### config.mk
export PLATFORM = ihp-sg13g2
export DESIGN_NAME = bs_decoder
export DESIGN_NICKNAME = d
export VERILOG_FILES = /design/src/rtl/usb_pkg.sv /design/src/rtl/counter.sv /design/src/rtl/sipo_register.sv /design/src/rtl/bs_decoder.sv
export SDC_FILE = /design/constraint.sdc
export NUM_CORES = 1
export LEC_CHECK = 0
export BUFFER_PORTS_ARGS = -buffer_cell sg13g2_buf_4
export CORE_MARGIN = 20
export CORE_UTILIZATION = 45
export CTS_CLUSTER_DIAMETER = 30
export DETAILED_ROUTE_END_ITERATION = 16
export PLACE_DENSITY_LB_ADDON = 0.3
export SYNTH_ARGS = -nofsm -noshare
export SYNTH_HDL_FRONTEND = slang
export SYNTH_SLANG_ARGS = --single-unit
### constraint.sdc
create_clock -name clk -period 1.6 [get_ports clk]
set_input_delay 0.32 -clock clk [delete_from_list [all_inputs] [get_ports clk]]
set_output_delay 0.32 -clock clk [all_outputs]
set_load 0.01 [all_outputs]
### src/rtl/usb_pkg.sv
// Shared constants, types and helpers for the USB bitstream packet decoder.
package usb_pkg;

   localparam logic [7:0] SYNC        = 8'b0000_0001;

   localparam logic [1:0] TYPE_NONE   = 2'b00;
   localparam logic [1:0] TYPE_TOKEN  = 2'b01;
   localparam logic [1:0] TYPE_HSHAKE = 2'b10;
   localparam logic [1:0] TYPE_DATA   = 2'b11;

   localparam int PID_BITS       = 8;
   localparam int PAYLOAD_HSHAKE = 0;
   localparam int PAYLOAD_TOKEN  = 16;
   localparam int PAYLOAD_DATA   = 80;

   localparam int DATA_W   = 72;
   localparam int TOKEN_W  = 19;
   localparam int HSHAKE_W = 8;

   localparam int CNT_W = 7;

   typedef enum logic [2:0] {
      S_IDLE,
      S_PID,
      S_PAYLOAD,
      S_WAIT_EOP,
      S_DONE
   } state_t;

   // Counter value seen while the final expected bit of a packet arrives; the
   // counter runs from the first PID bit, so this is PID + payload - 1.
   function automatic logic [CNT_W-1:0] lastBitIdx(input logic [1:0] t);
      case (t)
         TYPE_TOKEN: lastBitIdx = CNT_W'(PID_BITS + PAYLOAD_TOKEN - 1);
         TYPE_DATA:  lastBitIdx = CNT_W'(PID_BITS + PAYLOAD_DATA - 1);
         default:    lastBitIdx = CNT_W'(PID_BITS + PAYLOAD_HSHAKE - 1);
      endcase
   endfunction

   function automatic logic [CNT_W-1:0] fieldEnd(input logic [1:0] t);
      case (t)
         TYPE_TOKEN: fieldEnd = CNT_W'(TOKEN_W);
         TYPE_DATA:  fieldEnd = CNT_W'(DATA_W);
         default:    fieldEnd = CNT_W'(HSHAKE_W);
      endcase
   endfunction

endpackage

### src/rtl/counter.sv
// Saturating up-counter with synchronous clear; never wraps past all-ones.
module counter #(
   parameter int WIDTH = 7
) (
   input  logic             clk,
   input  logic             rst_n,
   input  logic             i_clr,
   input  logic             i_en,
   output logic [WIDTH-1:0] o_count
);

   logic [WIDTH-1:0] r_count;

   always_ff @(posedge clk or negedge rst_n) begin
      if (!rst_n)
         r_count <= '0;
      else if (i_clr)
         r_count <= '0;
      else if (i_en && (r_count != '1))
         r_count <= r_count + WIDTH'(1);
   end

   assign o_count = r_count;

endmodule

### src/rtl/sipo_register.sv
// Serial-in parallel-out shift register, shifting left (new bit enters at LSB).
module sipo_register #(
   parameter int WIDTH = 72
) (
   input  logic             clk,
   input  logic             rst_n,
   input  logic             i_en,
   input  logic             i_bit,
   output logic [WIDTH-1:0] o_q
);

   logic [WIDTH-1:0] r_q;

   always_ff @(posedge clk or negedge rst_n) begin
      if (!rst_n)
         r_q <= '0;
      else if (i_en)
         r_q <= {r_q[WIDTH-2:0], i_bit};
   end

   assign o_q = r_q;

endmodule

### src/rtl/bs_decoder.sv
// USB bitstream packet decoder: finds SYNC, checks the PID and captures
// token / handshake / data fields into held outputs until acknowledged.
module bs_decoder
   import usb_pkg::*;
(
   input  logic                clk,
   input  logic                rst_n,
   input  logic                s_in,
   input  logic                s_valid,
   input  logic                eop,
   input  logic                crc_ok,
   input  logic                pkt_ack,
   output logic [1:0]          pkt_type,
   output logic [DATA_W-1:0]   data,
   output logic [TOKEN_W-1:0]  token,
   output logic [HSHAKE_W-1:0] hshake,
   output logic                pkt_rcvd,
   output logic                pkt_err,
   output logic                crc_en,
   output logic                crc_clr
);

   state_t             r_state, w_next;
   logic [7:0]         r_win;
   logic [7:0]         w_winNext;
   logic [1:0]         r_cat;
   logic [1:0]         w_type;
   logic [CNT_W-1:0]   w_count;
   logic [DATA_W-1:0]  w_sipo, w_sipoNext;
   logic [7:0]         w_pidByte;
   logic               w_pidOk, w_pidEnd, w_last;
   logic               w_syncHit, w_shift, w_cntEn, w_err, w_accept;

   // The SIPO collects PID then field bits, so the low bits of its next value
   // always hold the complete field for whichever packet type is accepted.
   assign w_winNext  = {r_win[6:0], s_in};
   assign w_sipoNext = w_shift ? {w_sipo[DATA_W-2:0], s_in} : w_sipo;
   assign w_pidByte  = w_sipoNext[7:0];
   assign w_pidOk    = (w_pidByte[7:4] == ~w_pidByte[3:0]) && (w_pidByte[1:0] != TYPE_NONE);
   assign w_pidEnd   = (r_state == S_PID) && s_valid && (w_count == CNT_W'(PID_BITS - 1));
   assign w_type     = (r_state == S_PID) ? w_pidByte[1:0] : r_cat;
   assign w_last     = (r_state == S_PAYLOAD) && s_valid && (w_count == lastBitIdx(r_cat));

   counter #(.WIDTH(CNT_W)) u_counter (
      .clk     (clk),
      .rst_n   (rst_n),
      .i_clr   (w_syncHit),
      .i_en    (w_cntEn),
      .o_count (w_count)
   );

   sipo_register #(.WIDTH(DATA_W)) u_sipo (
      .clk   (clk),
      .rst_n (rst_n),
      .i_en  (w_shift),
      .i_bit (s_in),
      .o_q   (w_sipo)
   );

   always_ff @(posedge clk or negedge rst_n) begin
      if (!rst_n)
         r_state <= S_IDLE;
      else
         r_state <= w_next;
   end

   always_comb begin
      w_next   = r_state;
      w_err    = 1'b0;
      w_accept = 1'b0;
      case (r_state)
         S_IDLE: begin
            if (s_valid && (w_winNext == SYNC))
               w_next = S_PID;
         end
         S_PID: begin
            if (w_pidEnd) begin
               if (!w_pidOk)
                  w_err = 1'b1;
               else if (w_type == TYPE_HSHAKE) begin
                  if (eop)
                     w_accept = 1'b1;
                  else
                     w_next = S_WAIT_EOP;
               end
               else if (eop)
                  w_err = 1'b1;
               else
                  w_next = S_PAYLOAD;
            end
            else if (eop)
               w_err = 1'b1;
         end
         S_PAYLOAD: begin
            if (w_last) begin
               if (!eop)
                  w_next = S_WAIT_EOP;
               else if (crc_ok)
                  w_accept = 1'b1;
               else
                  w_err = 1'b1;
            end
            else if (eop)
               w_err = 1'b1;
         end
         S_WAIT_EOP: begin
            if (s_valid)
               w_err = 1'b1;
            else if (eop) begin
               if (crc_ok || (r_cat == TYPE_HSHAKE))
                  w_accept = 1'b1;
               else
                  w_err = 1'b1;
            end
         end
         S_DONE: begin
            if (pkt_ack)
               w_next = S_IDLE;
         end
         default: w_next = S_IDLE;
      endcase
      if (w_err)
         w_next = S_IDLE;
      else if (w_accept)
         w_next = S_DONE;
   end

   always_comb begin
      crc_en    = 1'b0;
      w_syncHit = 1'b0;
      w_shift   = 1'b0;
      w_cntEn   = 1'b0;
      case (r_state)
         S_IDLE:
            w_syncHit = s_valid && (w_winNext == SYNC);
         S_PID: begin
            w_shift = s_valid;
            w_cntEn = s_valid;
         end
         S_PAYLOAD: begin
            crc_en  = s_valid;
            w_cntEn = s_valid;
            w_shift = s_valid && (w_count < fieldEnd(r_cat));
         end
         default: ;
      endcase
   end

   // Registered outputs; only the field matching the accepted type is updated.
   always_ff @(posedge clk or negedge rst_n) begin
      if (!rst_n) begin
         r_win    <= '0;
         r_cat    <= TYPE_NONE;
         crc_clr  <= 1'b0;
         pkt_err  <= 1'b0;
         pkt_rcvd <= 1'b0;
         pkt_type <= TYPE_NONE;
         data     <= '0;
         token    <= '0;
         hshake   <= '0;
      end
      else begin
         crc_clr <= w_syncHit;
         pkt_err <= w_err;
         if ((r_state == S_IDLE) && s_valid)
            r_win <= w_winNext;
         if (w_pidEnd)
            r_cat <= w_pidByte[1:0];
         if (w_accept) begin
            pkt_rcvd <= 1'b1;
            pkt_type <= w_type;
            case (w_type)
               TYPE_TOKEN:  token  <= w_sipoNext[TOKEN_W-1:0];
               TYPE_HSHAKE: hshake <= w_sipoNext[HSHAKE_W-1:0];
               TYPE_DATA:   data   <= w_sipoNext;
               default: ;
            endcase
         end
         else if ((r_state == S_DONE) && pkt_ack) begin
            pkt_rcvd <= 1'b0;
            pkt_type <= TYPE_NONE;
         end
      end
   end

endmodule

==> run metrics, run 1 <==
Port-buffer cells 111; DR WL/cell 31.3 um; First DRT Iteration DRCs 147; FF-to-FF path depth 11; r2r endpoint data[38]$_DFFE_PN0P_; largest net degree at the start of global routing 17; Maximum Capacitance Violations 0; xor and xnor area share after synthesis 0.685%; routed wire length 25.1 mm; largest family of logic cells by synthesized area multiplexers; die width 222 um; ANT cells 0; # rows 47; GRT overflow 0; initial antenna violation count 0; Compound-Gate Fraction of Synth Area 1.67%; critical path launch point u_counter.o_count[4]$_DFFE_PN0P_; run status finished, violations left; fin crit share 103%; crit-path max FO 8; Slew headroom 84.7%; depth of the CTS H-tree 5; leakage power 1010 nW; Avg Inst Size Synth 27.2 um^2; Period minus WS final 1.65 ns; routed via count 4,989; syn_nets 553; synthesized instance count 546; RSZ-0062 raised after global routing yes; drt first pass iters 4; Post-route DRC 0; fmax 604 MHz; R2R Setup Slk -0.05 ns; max-fanout violation count 1; Simple-Gate Fraction of Synth Area 5.24%; Metal4 usage 0%; worst hold slack 0.194 ns; core area 32,200 um^2; Clk Latency, worst-skew pair 0.37 ns; Worst-path clk slew 0.03 ns; vias per inst 6.24; Yosys cell types 32; Critical Path End Type flop; die area 49,100 um^2; layout overhead on the synthesized area 27.4%; die extent in y 222 um; worst slew pin tran 0.384 ns; PwrDens 664 nW/um^2; worst r2r src u_counter.o_count[4]$_DFFE_PN0P_; first-pass GRT wire length 38.8 mm; Critical Path Start Type flop; failing checks fanout limit, setup timing; Pwr Total 12.5 mW; clock root buffer buf_8; CTS Buf Count 49; Final Hold Fails 0; antenna-violating nets left 0; share of cells above drive strength 1 28.5%; CTS Sinks 195; Hold Crit Class primary input to flop; Yosys Warn Count 1; Final HPWL DP 18.4 mm; post-synthesis cell area 14,800 um^2; hold_buf cts 0; register bit total from synthesis 195; Max clock buf depth 3; io pins 112; Util after Layout 58.6%; Starting Density 46.0%; Pins Over Slew Limit 0; GRT Util Overall 6.85%; Post-Route Skew 0.00590 ns; Final setup viols 76; Req. time, crit path 1.85 ns; CTS tree done; gr busiest metal Metal2; multiplexer share of the synthesized area 23.0%; routing usage on Metal3 10.9%; register area share after synthesis 64.4%; vias in the first global route 5,558; Metal2 Use GR 17.1%; Net count, final 806; crit path kind flop to flop; Taps Inserted 0; gpl congestion 0.518; Crit path arrival time 1.90 ns; crit path to data[38]$_DFFE_PN0P_; peak supply drop 4.67 mV; setup ws final -0.0547 ns
area by class of cell:
type | count | area [um^2]
Clock buffer | 49 | 1500
Clock inverter | 3 | 16.3
Timing Repair Buffer | 237 | 3180
Inverter | 11 | 68.9
Sequential cell | 195 | 9570
Multi-Input combinational cell | 305 | 4570
Fill cell | 1524 | 13300
layer usage:
metal   vias up  wire (um)
Metal5        -         24
Metal4        2        541
Metal3       84      11000
Metal2     2336      13500
Metal1     2567          -
stage by stage:
stage,cell area (um^2),instances,setup slack (ns),setup TNS (ns)
after floorplan,14800,546,0.0632,0
after detailed placement,16900,726,-0.122,-7.03
after global routing,18900,800,-0.128,-8.14
final,18900,800,-0.0547,-2.05
after CTS,18500,785,0.0000462,0
after global placement,16900,726,-0.0588,-2.33
state kept, by name (all words and copies together), names as in the netlist:
| signal | count |
|---|---|
| u_counter.o_count | 7 |
| pkt_type | 2 |
| pkt_err | 1 |
| pkt_rcvd | 1 |
| r_state | 3 |
| hshake | 8 |
| token | 19 |
| r_win | 7 |
| crc_clr | 1 |
| data | 72 |
| r_cat | 2 |
| u_sipo.o_q | 72 |
report_power, final:
part           internal [mW]  switching, mW
combinational          0.533          0.519
sequential              6.95          0.128
clock                   2.97           1.44
what timing repair did:
action                                 in CTS  in global routing
resized for setup                          12                 39
pin swaps                                   8                 15
setup endpoints to repair                  87                113
setup buffers                               7                 20
endpoints found under the hold margin       0                  0
gates cloned                                0                  0
cells in the mapped netlist:
library cell | instances | share of area [%]
o21ai_1 | 12 | 0.73
mux2_1 | 188 | 23
inv_4 | 1 | 0.073
nor4_2 | 1 | 0.15
dfrbpq_1 | 195 | 64
nand2b_1 | 4 | 0.24
or3_1 | 2 | 0.17
buf_1 | 2 | 0.098
inv_1 | 10 | 0.37
nand4_1 | 4 | 0.29
a221oi_1 | 2 | 0.20
buf_2 | 11 | 0.67
or2_1 | 5 | 0.31
nor2b_1 | 6 | 0.37
nand2b_2 | 1 | 0.098
a22oi_1 | 2 | 0.15
buf_16 | 7 | 2.1
buf_8 | 4 | 0.64
nand2_1 | 13 | 0.64
nor3_1 | 7 | 0.43
or4_1 | 2 | 0.20
nor2b_2 | 1 | 0.086
a21oi_1 | 7 | 0.43
a21o_1 | 2 | 0.17
and2_1 | 10 | 0.61
and3_1 | 2 | 0.17
nor4_1 | 3 | 0.22
nor2_1 | 20 | 0.98
xnor2_1 | 7 | 0.68
buf_4 | 11 | 1.1
nand3b_1 | 2 | 0.17
nand3_1 | 2 | 0.12
cells in the final DEF, fill, tap and decap left out, types with 2 or more instances in the layout:
cell type / count
or3_1: 2
or4_1: 2
mux2_1: 188
buf_1: 78
nand2_1: 12
and2_1: 9
buf_16: 22
nor2_1: 20
nand4_1: 4
dfrbpq_2: 9
a221oi_1: 2
o21ai_1: 12
inv_1: 11
nand3b_1: 2
dfrbpq_1: 186
buf_4: 116
a21o_1: 2
nor2b_1: 6
nor4_1: 2
a21oi_1: 6
a22oi_1: 2
xnor2_1: 7
nand3_1: 2
buf_2: 15
nand2b_1: 4
nor4_2: 2
and3_1: 2
inv_2: 2
or2_1: 5
buf_8: 55
nor3_1: 6
worst min-delay path by stage:
stage                     cells after the start  slack, ns            startpoint                      to
after floorplan                               1       0.30  r_win[6]$_DFFE_PN0P_    r_win[6]$_DFFE_PN0P_
after global placement                        1       0.31  r_win[6]$_DFFE_PN0P_    r_win[6]$_DFFE_PN0P_
after detailed placement                      1       0.31  pkt_rcvd$_DFFE_PN0P_    pkt_rcvd$_DFFE_PN0P_
after CTS                                     4       0.18               pkt_ack  r_state[2]$_DFFE_PN0P_
after global routing                          4       0.17               pkt_ack  r_state[2]$_DFFE_PN0P_
final                                         4       0.19               pkt_ack  r_state[2]$_DFFE_PN0P_
cells by family (layout without fill, tap and decap cells):
| logic type | count (synthesis) | count (layout) |
|---|---|---|
| multiplexers | 188 | 188 |
| buffers and inverters | 46 | 300 |
| XOR/XNOR | 7 | 7 |
| AND/OR/NAND/NOR | 85 | 85 |
| AO/OA/AOI/OAI | 25 | 25 |
| flip-flops | 195 | 195 |
critical path: stages (launching register included):
cell and delay (ns):
dfrbpq_2 0.21, buf_1 0.09, and2_1 0.08, a221oi_1 0.22, nor4_2 0.08, o21ai_1 0.14
o21ai_1 0.12, o21ai_1 0.09, buf_4 0.17, buf_16 0.09, buf_1 0.08, mux2_1 0.16
No activity file was read; power rests on OpenSTA's default activity.
==> run 2, diff against run 1 <==
SYNTH_HIERARCHICAL = 1   (was unset)
==> run 2 against run 1 <==
Against the previous run:
- the flow finishes with violations (fanout limit)
- setup slack improved by 0.13 ns
- combinational power is 68% higher
- non-clock buffer count down 4
- critical path type unchanged
- largest cell class unchanged
- largest power group unchanged
==> run metrics, run 2 <==
first-pass GRT wire length 43.2 mm (+11%); largest net degree at the start of global routing 17 (unchanged); leakage power 1130 nW (+11%); die area 53,400 um^2 (+8.8%); routed wire length 27.5 mm (+9.8%); fmax 657 MHz (+8.7%); Final HPWL DP 20.9 mm (+14%); crit path kind flop to flop; vias in the first global route 6,051 (+8.9%); gpl congestion 0.523 (+0.85%); Layout fillers 1,727 (+13%); Critical Path End Type flop; routed via count 5,495 (+10%); Yosys Warn Count 5 (+4); share of cells above drive strength 1 28.8% (+0.29 points); DR WL/cell 31.8 um (+1.5%); initial antenna violation count 0 (unchanged); Synth area leader dfrbpq_1; Net count, final 871 (+8.1%); Period minus WS final 1.52 ns (-0.133 ns); post-synthesis cell area 16,400 um^2 (+11%); ANT cells 0 (unchanged); io pins 112 (unchanged); Pins Over Slew Limit 0 (unchanged); Critical Path Slowest Stage Cell dfrbpq_2; fin crit share 95.1% (-8.3 points); count leader, synth mux2_1; commonest non-fill, non-tap cell in the layout mux2_1; register bit total from synthesis 195 (unchanged); First DRT Iteration DRCs 173 (+18%); die extent in y 231 um (+4.3%); Top cell by count, worst path nor2b_2; GRT Util Overall 6.85% (about the same); Min-Delay Startpoint pkt_ack; Worst-path clk slew 0.03 ns (about the same); CTS tree done; clock root buffer buf_8; synthesized instance count 621 (+14%); Critical Path Start Type flop; Synth area leaders dfrbpq_1, mux2_1, buf_16; hold_buf cts 0 (unchanged); Avg Inst Size Synth 26.5 um^2 (-2.6%); Req. time, crit path 1.86 ns (about the same); most frequent cells in the layout mux2_1, dfrbpq_1, buf_4; Post-Route Skew 0.0188 ns (+0.0129 ns); worst r2r src u_counter/o_count[2]$_DFFE_PN0P_; Crit path arrival time 1.78 ns (-0.12 ns); GRT overflow 0 (unchanged); register area share after synthesis 58.1% (-6.2 points); max-fanout violation count 1 (unchanged); antenna-violating nets left 0 (unchanged); Taps Inserted 0 (unchanged); worst slew pin tran 0.298 ns (-0.0860 ns); CP cell instances nor2b_2 -> buf_2 -> nand4_1 -> o21ai_1 -> a22oi_1 -> buf_1 -> nor2b_2 -> buf_8 -> buf_4 -> mux2_1; setup TNS 0 ns (+2.05 ns); area occupied by multi-input gates 5890 um^2 (+29%); Final Hold Fails 0 (unchanged); CTS Buf Count 49 (unchanged); synth cell count leaders mux2_1, dfrbpq_1, mux2_2; r2r endpoint data[4]$_DFFE_PN0P_; R2R Setup Slk 0.08 ns (+0.13 ns); Synth top area share 58.1% (-6.2 points); max incr delay on CP 0.19 ns (-0.03 ns); crit-path max FO 8 (unchanged); FF-to-FF path depth 10 (-1); PwrDens 662 nW/um^2 (-0.28%); Maximum Capacitance Violations 0 (unchanged); Port-buffer cells 111 (unchanged); RSZ-0062 raised after global routing no; die width 231 um (+4.3%); Clk Latency, worst-skew pair 0.38 ns (about the same); Top delay family on crit path buffers and inverters; worst hold slack 0.115 ns (-0.0790 ns); failing checks fanout limit; Final setup viols 0 (-100%); peak supply drop 9.86 mV (+110%); Starting Density 46.6% (+0.53 points); Max clock buf depth 3 (unchanged); Reg area 9560 um^2 (about the same); depth of the CTS H-tree 5 (unchanged); vias per inst 6.35 (+1.9%); CTS Sinks 195 (unchanged); hold endpoint r_state[2]$_DFFE_PN0P_; Buf+Inv Stages, Crit Path 4 (unchanged); Slew headroom 88.1% (+3.4 points); core area 35,300 um^2 (+9.5%); Yosys cell types 34 (+6.3%); Post-route DRC 0 (unchanged); hold depth 2 (-2); syn_nets 628 (+14%); Hold Crit Class primary input to flop; Top FF cell, synth dfrbpq_1; run status finished, violations left; layout overhead on the synthesized area 22.8%; drt first pass iters 4 (unchanged); Util after Layout 57.2% (-1.4 points); # rows 49 (+4.3%)
==> run 2: cell count changes in the layout (fill, tap and decap cells not counted), moves of 6 or more <==
cell     change
mux2_1      +43
mux2_2      +22
nor2_1      -10
nand3_1      +7
buf_1        -6
xnor2_1      -6
==> run 2: timing repair <==
| item | 4_1_cts | 5_1_grt |
|---|---|---|
| resized for setup | 0 | 12 |
| setup endpoints to repair | 0 | 83 |
| setup buffers | 0 | 4 |
==> run 2: area by class of cell <==
type | instances | share of cell area (%)
clock buffers | 49 | 7.45
clock inverters | 3 | 0.0809
multi-input cells | 377 | 29.2
flip-flops and latches | 195 | 47.3
repair buffers | 233 | 15.7
inverters | 8 | 0.216
==> run 2: kinds of logic (layout without fill, tap and decap cells) <==
logic type      after synthesis  in the layout  share of synthesized area (%)
xor+xnor                      4              4                          0.353
flops                       195            195                           58.1
buf+inv                      49            293                           6.11
compound gates               32             32                           1.97
mux                         253            253                           28.2
simple gates                 88             88                           5.28
==> run 2: power by group <==
group	switching, mW	total [mW]	internal [mW]
logic	0.757	1.76	0.999
registers	0.186	7.18	7.00
clock network	1.45	4.42	2.97
total	2.39	13.4	11.0
==> run 2: worst reg2reg max path, stage delays in order (launching register included) <==
cell and delay, ns:
dfrbpq_2 0.19, nor2b_2 0.11, buf_2 0.09, nand4_1 0.11
o21ai_1 0.15, a22oi_1 0.15, buf_1 0.11, nor2b_2 0.10
buf_8 0.12, buf_4 0.13, mux2_1 0.17
==> run 2: worst max-delay path by stage <==
stage	cells past startpoint	startpoint	to
6_report	10	u_counter/o_count[2]$_DFFE_PN0P_	data[4]$_DFFE_PN0P_
3_5_place_dp	10	s_valid	token[15]$_DFFE_PN0P_
5_1_grt	9	u_counter/o_count[2]$_DFFE_PN0P_	token[13]$_DFFE_PN0P_
3_3_place_gp	10	s_valid	token[15]$_DFFE_PN0P_
2_1_floorplan	10	s_valid	token[2]$_DFFE_PN0P_
4_1_cts	9	r_state[0]$_DFFE_PN0P_	token[13]$_DFFE_PN0P_
==> run 2: through the flow <==
| step | cells | area, um^2 | power (mW) | worst slack, ns |
|---|---|---|---|---|
| final | 865 | 20200 | 13.4 | 0.0782 |
| after global routing | 865 | 20200 | 13.8 | 0.00617 |
| after CTS | 861 | 20100 | 13.4 | 0.0238 |
| after detailed placement | 809 | 18600 | 8.96 | -0.137 |
| after global placement | 809 | 18600 | 8.91 | -0.111 |
| after floorplan | 621 | 16400 | 8.50 | 0.00254 |
==> run 2: layer usage <==
layer	up-vias	share of wire (%)	wire [um]	GRT usage, %
Metal3	83	42	11400	10.5
Metal1	2889	-	-	-
Metal5	-	0.011	3	0
Metal2	2521	57	15700	17.7
Metal4	2	1.3	370	0
==> run 3, diff against run 2 <==
clock period = 1.8 ns   (was 1.6 ns; I/O delays follow)
==> run 3 against run 2 <==
Against the previous run:
- the run still ends with fanout limit unresolved
- sequential share of layout area is 1.2 points higher
- sequential power is 11% lower
- sequential cell count stayed put
- global-route usage is 0.19 points lower
- via count is 3.4% lower
- first-iteration DRC count is 9.2% higher
- largest cell class unchanged
- utilization is 1.4 points lower
- combinational power is 26% lower
- largest power group unchanged
- maximum frequency is 7.5% lower
==> run metrics, run 3 (synthesized netlist as in run 2, its figures left out) <==
leakage power 1150 nW (+1.6%); fin crit share 91.4% (-3.7 points); Layout fillers 1,766 (+2.3%); Net count, final 842 (-3.3%); vias per inst 6.35 (about the same); Crit path arrival time 1.89 ns (+0.11 ns); ANT cells 0 (unchanged); layout overhead on the synthesized area 19.8%; Clk Latency, worst-skew pair 0.37 ns (about the same); Final HPWL DP 20.5 mm (-2.3%); Max clock buf depth 3 (unchanged); placed cells 784 (-3.1%); GRT Util Overall 6.66% (-0.19 points); Hold Crit Class primary input to flop; GRT overflow 0 (unchanged); Worst-path clk slew 0.03 ns (about the same); Buf+Inv Stages, Crit Path 2 (-2); Req. time, crit path 2.05 ns (+0.19 ns); run status finished, violations left; drt first pass iters 4 (unchanged); Util after Layout 55.8% (-1.4 points); DR WL/cell 31.9 um (+0.30%); Max Used Layer Metal4; Taps Inserted 0 (unchanged); Top delay family on crit path compound AO/OA/AOI/OAI gates; PwrDens 590 nW/um^2 (-11%); CTS Buf Count 49 (unchanged); First DRT Iteration DRCs 189 (+9.2%); die width 231 um (unchanged); CTS tree done; worst slew pin tran 0.285 ns (-0.0124 ns); CP cell instances xnor2_1 -> a22oi_1 -> o21ai_1 -> a22oi_1 -> nor2b_2 -> buf_4 -> buf_1 -> mux2_1; commonest non-fill, non-tap cell in the layout mux2_1; gpl congestion 0.518 (-0.86%); max incr delay on CP 0.26 ns (+0.07 ns); share of cells above drive strength 1 27.3% (-1.5 points); Post-route DRC 0 (unchanged); peak supply drop 10.9 mV (+11%); failing checks fanout limit; initial antenna violation count 0 (unchanged); Starting Density 46.6% (unchanged); largest net degree at the start of global routing 17 (unchanged); core area 35,300 um^2 (unchanged); CTS Sinks 195 (unchanged); Period minus WS final 1.65 ns (+0.124 ns); die area 53,400 um^2 (unchanged); fmax 608 MHz (-7.5%); Port-buffer cells 111 (unchanged); die extent in y 231 um (unchanged); routed via count 5,309 (-3.4%); Critical Path Start Type flop; Pins Over Slew Limit 0 (unchanged); antenna-violating nets left 0 (unchanged); setup TNS 0 ns (unchanged); crit path kind flop to flop; # rows 49 (unchanged); crit-path max FO 8 (unchanged); first-pass GRT wire length 41.6 mm (-3.6%); Critical Path End Type flop; setup ws final 0.154 ns (+0.0761 ns); RSZ-0062 raised after global routing no; Final setup viols 0 (unchanged); final non-filler cell total 836 (-3.4%); max-fanout violation count 1 (unchanged); clock root buffer buf_8; vias in the first global route 5,893 (-2.6%); Metal4 wire len 354 um (-4.3%); worst hold slack 0.147 ns (+0.0319 ns); Routed Metal3 length 11.2 mm (-1.8%); Maximum Capacitance Violations 0 (unchanged); DP Worst Slack -0.328 ns (-0.191 ns); io pins 112 (unchanged); routed wire length 26.7 mm (-3.1%); Critical Path Slowest Stage Cell dfrbpq_1; Final Hold Fails 0 (unchanged); most frequent cells in the layout mux2_1, dfrbpq_1, buf_4; depth of the CTS H-tree 5 (unchanged); Metal2 Wirelength 15.1 mm (-3.9%); Slew headroom 88.6% (+0.49 points); Top cell by count, worst path a22oi_1; Post-Route Skew 0.00672 ns (-0.0121 ns)
[run 3: routing by layer]
metal / GRT usage, % / up-vias
Metal5: 0 / -
Metal4: 0 / 0
Metal1: - / 2823
Metal2: 17.3 / 2427
Metal3: 10.1 / 59
[run 3: final cells by class]
type                            instances  area (um^2)  share of cell area (%)
Multi-Input combinational cell        377         5880                    29.9
Clock inverter                          3         16.3                  0.0829
Sequential cell                       195         9550                    48.5
Clock buffer                           49         1500                    7.64
Inverter                                8         43.5                   0.221
Timing Repair Buffer                  204         2690                    13.7
[run 3: timing repair]
item                                   in CTS  in global routing
setup buffers                               0                  1
endpoints found under the hold margin       0                  0
hold buffers                                0                  0
pin swaps                                   0                  1
gates resized for setup                     2                  0
setup endpoints to repair                   8                  5
[run 3: worst paths after layout]
check | start | to | slack [ns] | cells past startpoint
worst max-delay path | r_cat[1]$_DFFE_PN0P_ | data[28]$_DFFE_PN0P_ | 0.15 | 8
worst min-delay path | pkt_ack | r_state[2]$_DFFE_PN0P_ | 0.15 | 2
worst max register to register | r_cat[1]$_DFFE_PN0P_ | data[28]$_DFFE_PN0P_ | 0.15 | 8
worst min register to register | pkt_rcvd$_DFFE_PN0P_ | pkt_rcvd$_DFFE_PN0P_ | 0.30 | 2
max in group asynchronous | rst_n | data[3]$_DFFE_PN0P_ | 1.01 | 4
min in group asynchronous | rst_n | token[7]$_DFFE_PN0P_ | 0.33 | 2
[run 3: stage by stage]
stage / power [mW] / cell area [um^2]
after floorplan: 7.55 / 16400
after global placement: 7.72 / 18100
after detailed placement: 7.77 / 18200
after CTS: 11.7 / 19700
after global routing: 12.0 / 19700
final: 11.6 / 19700
[run 3: power breakdown]
| part | total (mW) | switching [mW] | internal, mW |
|---|---|---|---|
| registers | 6.41 | 0.195 | 6.21 |
| clock network | 3.90 | 1.26 | 2.64 |
| logic | 1.31 | 0.590 | 0.722 |
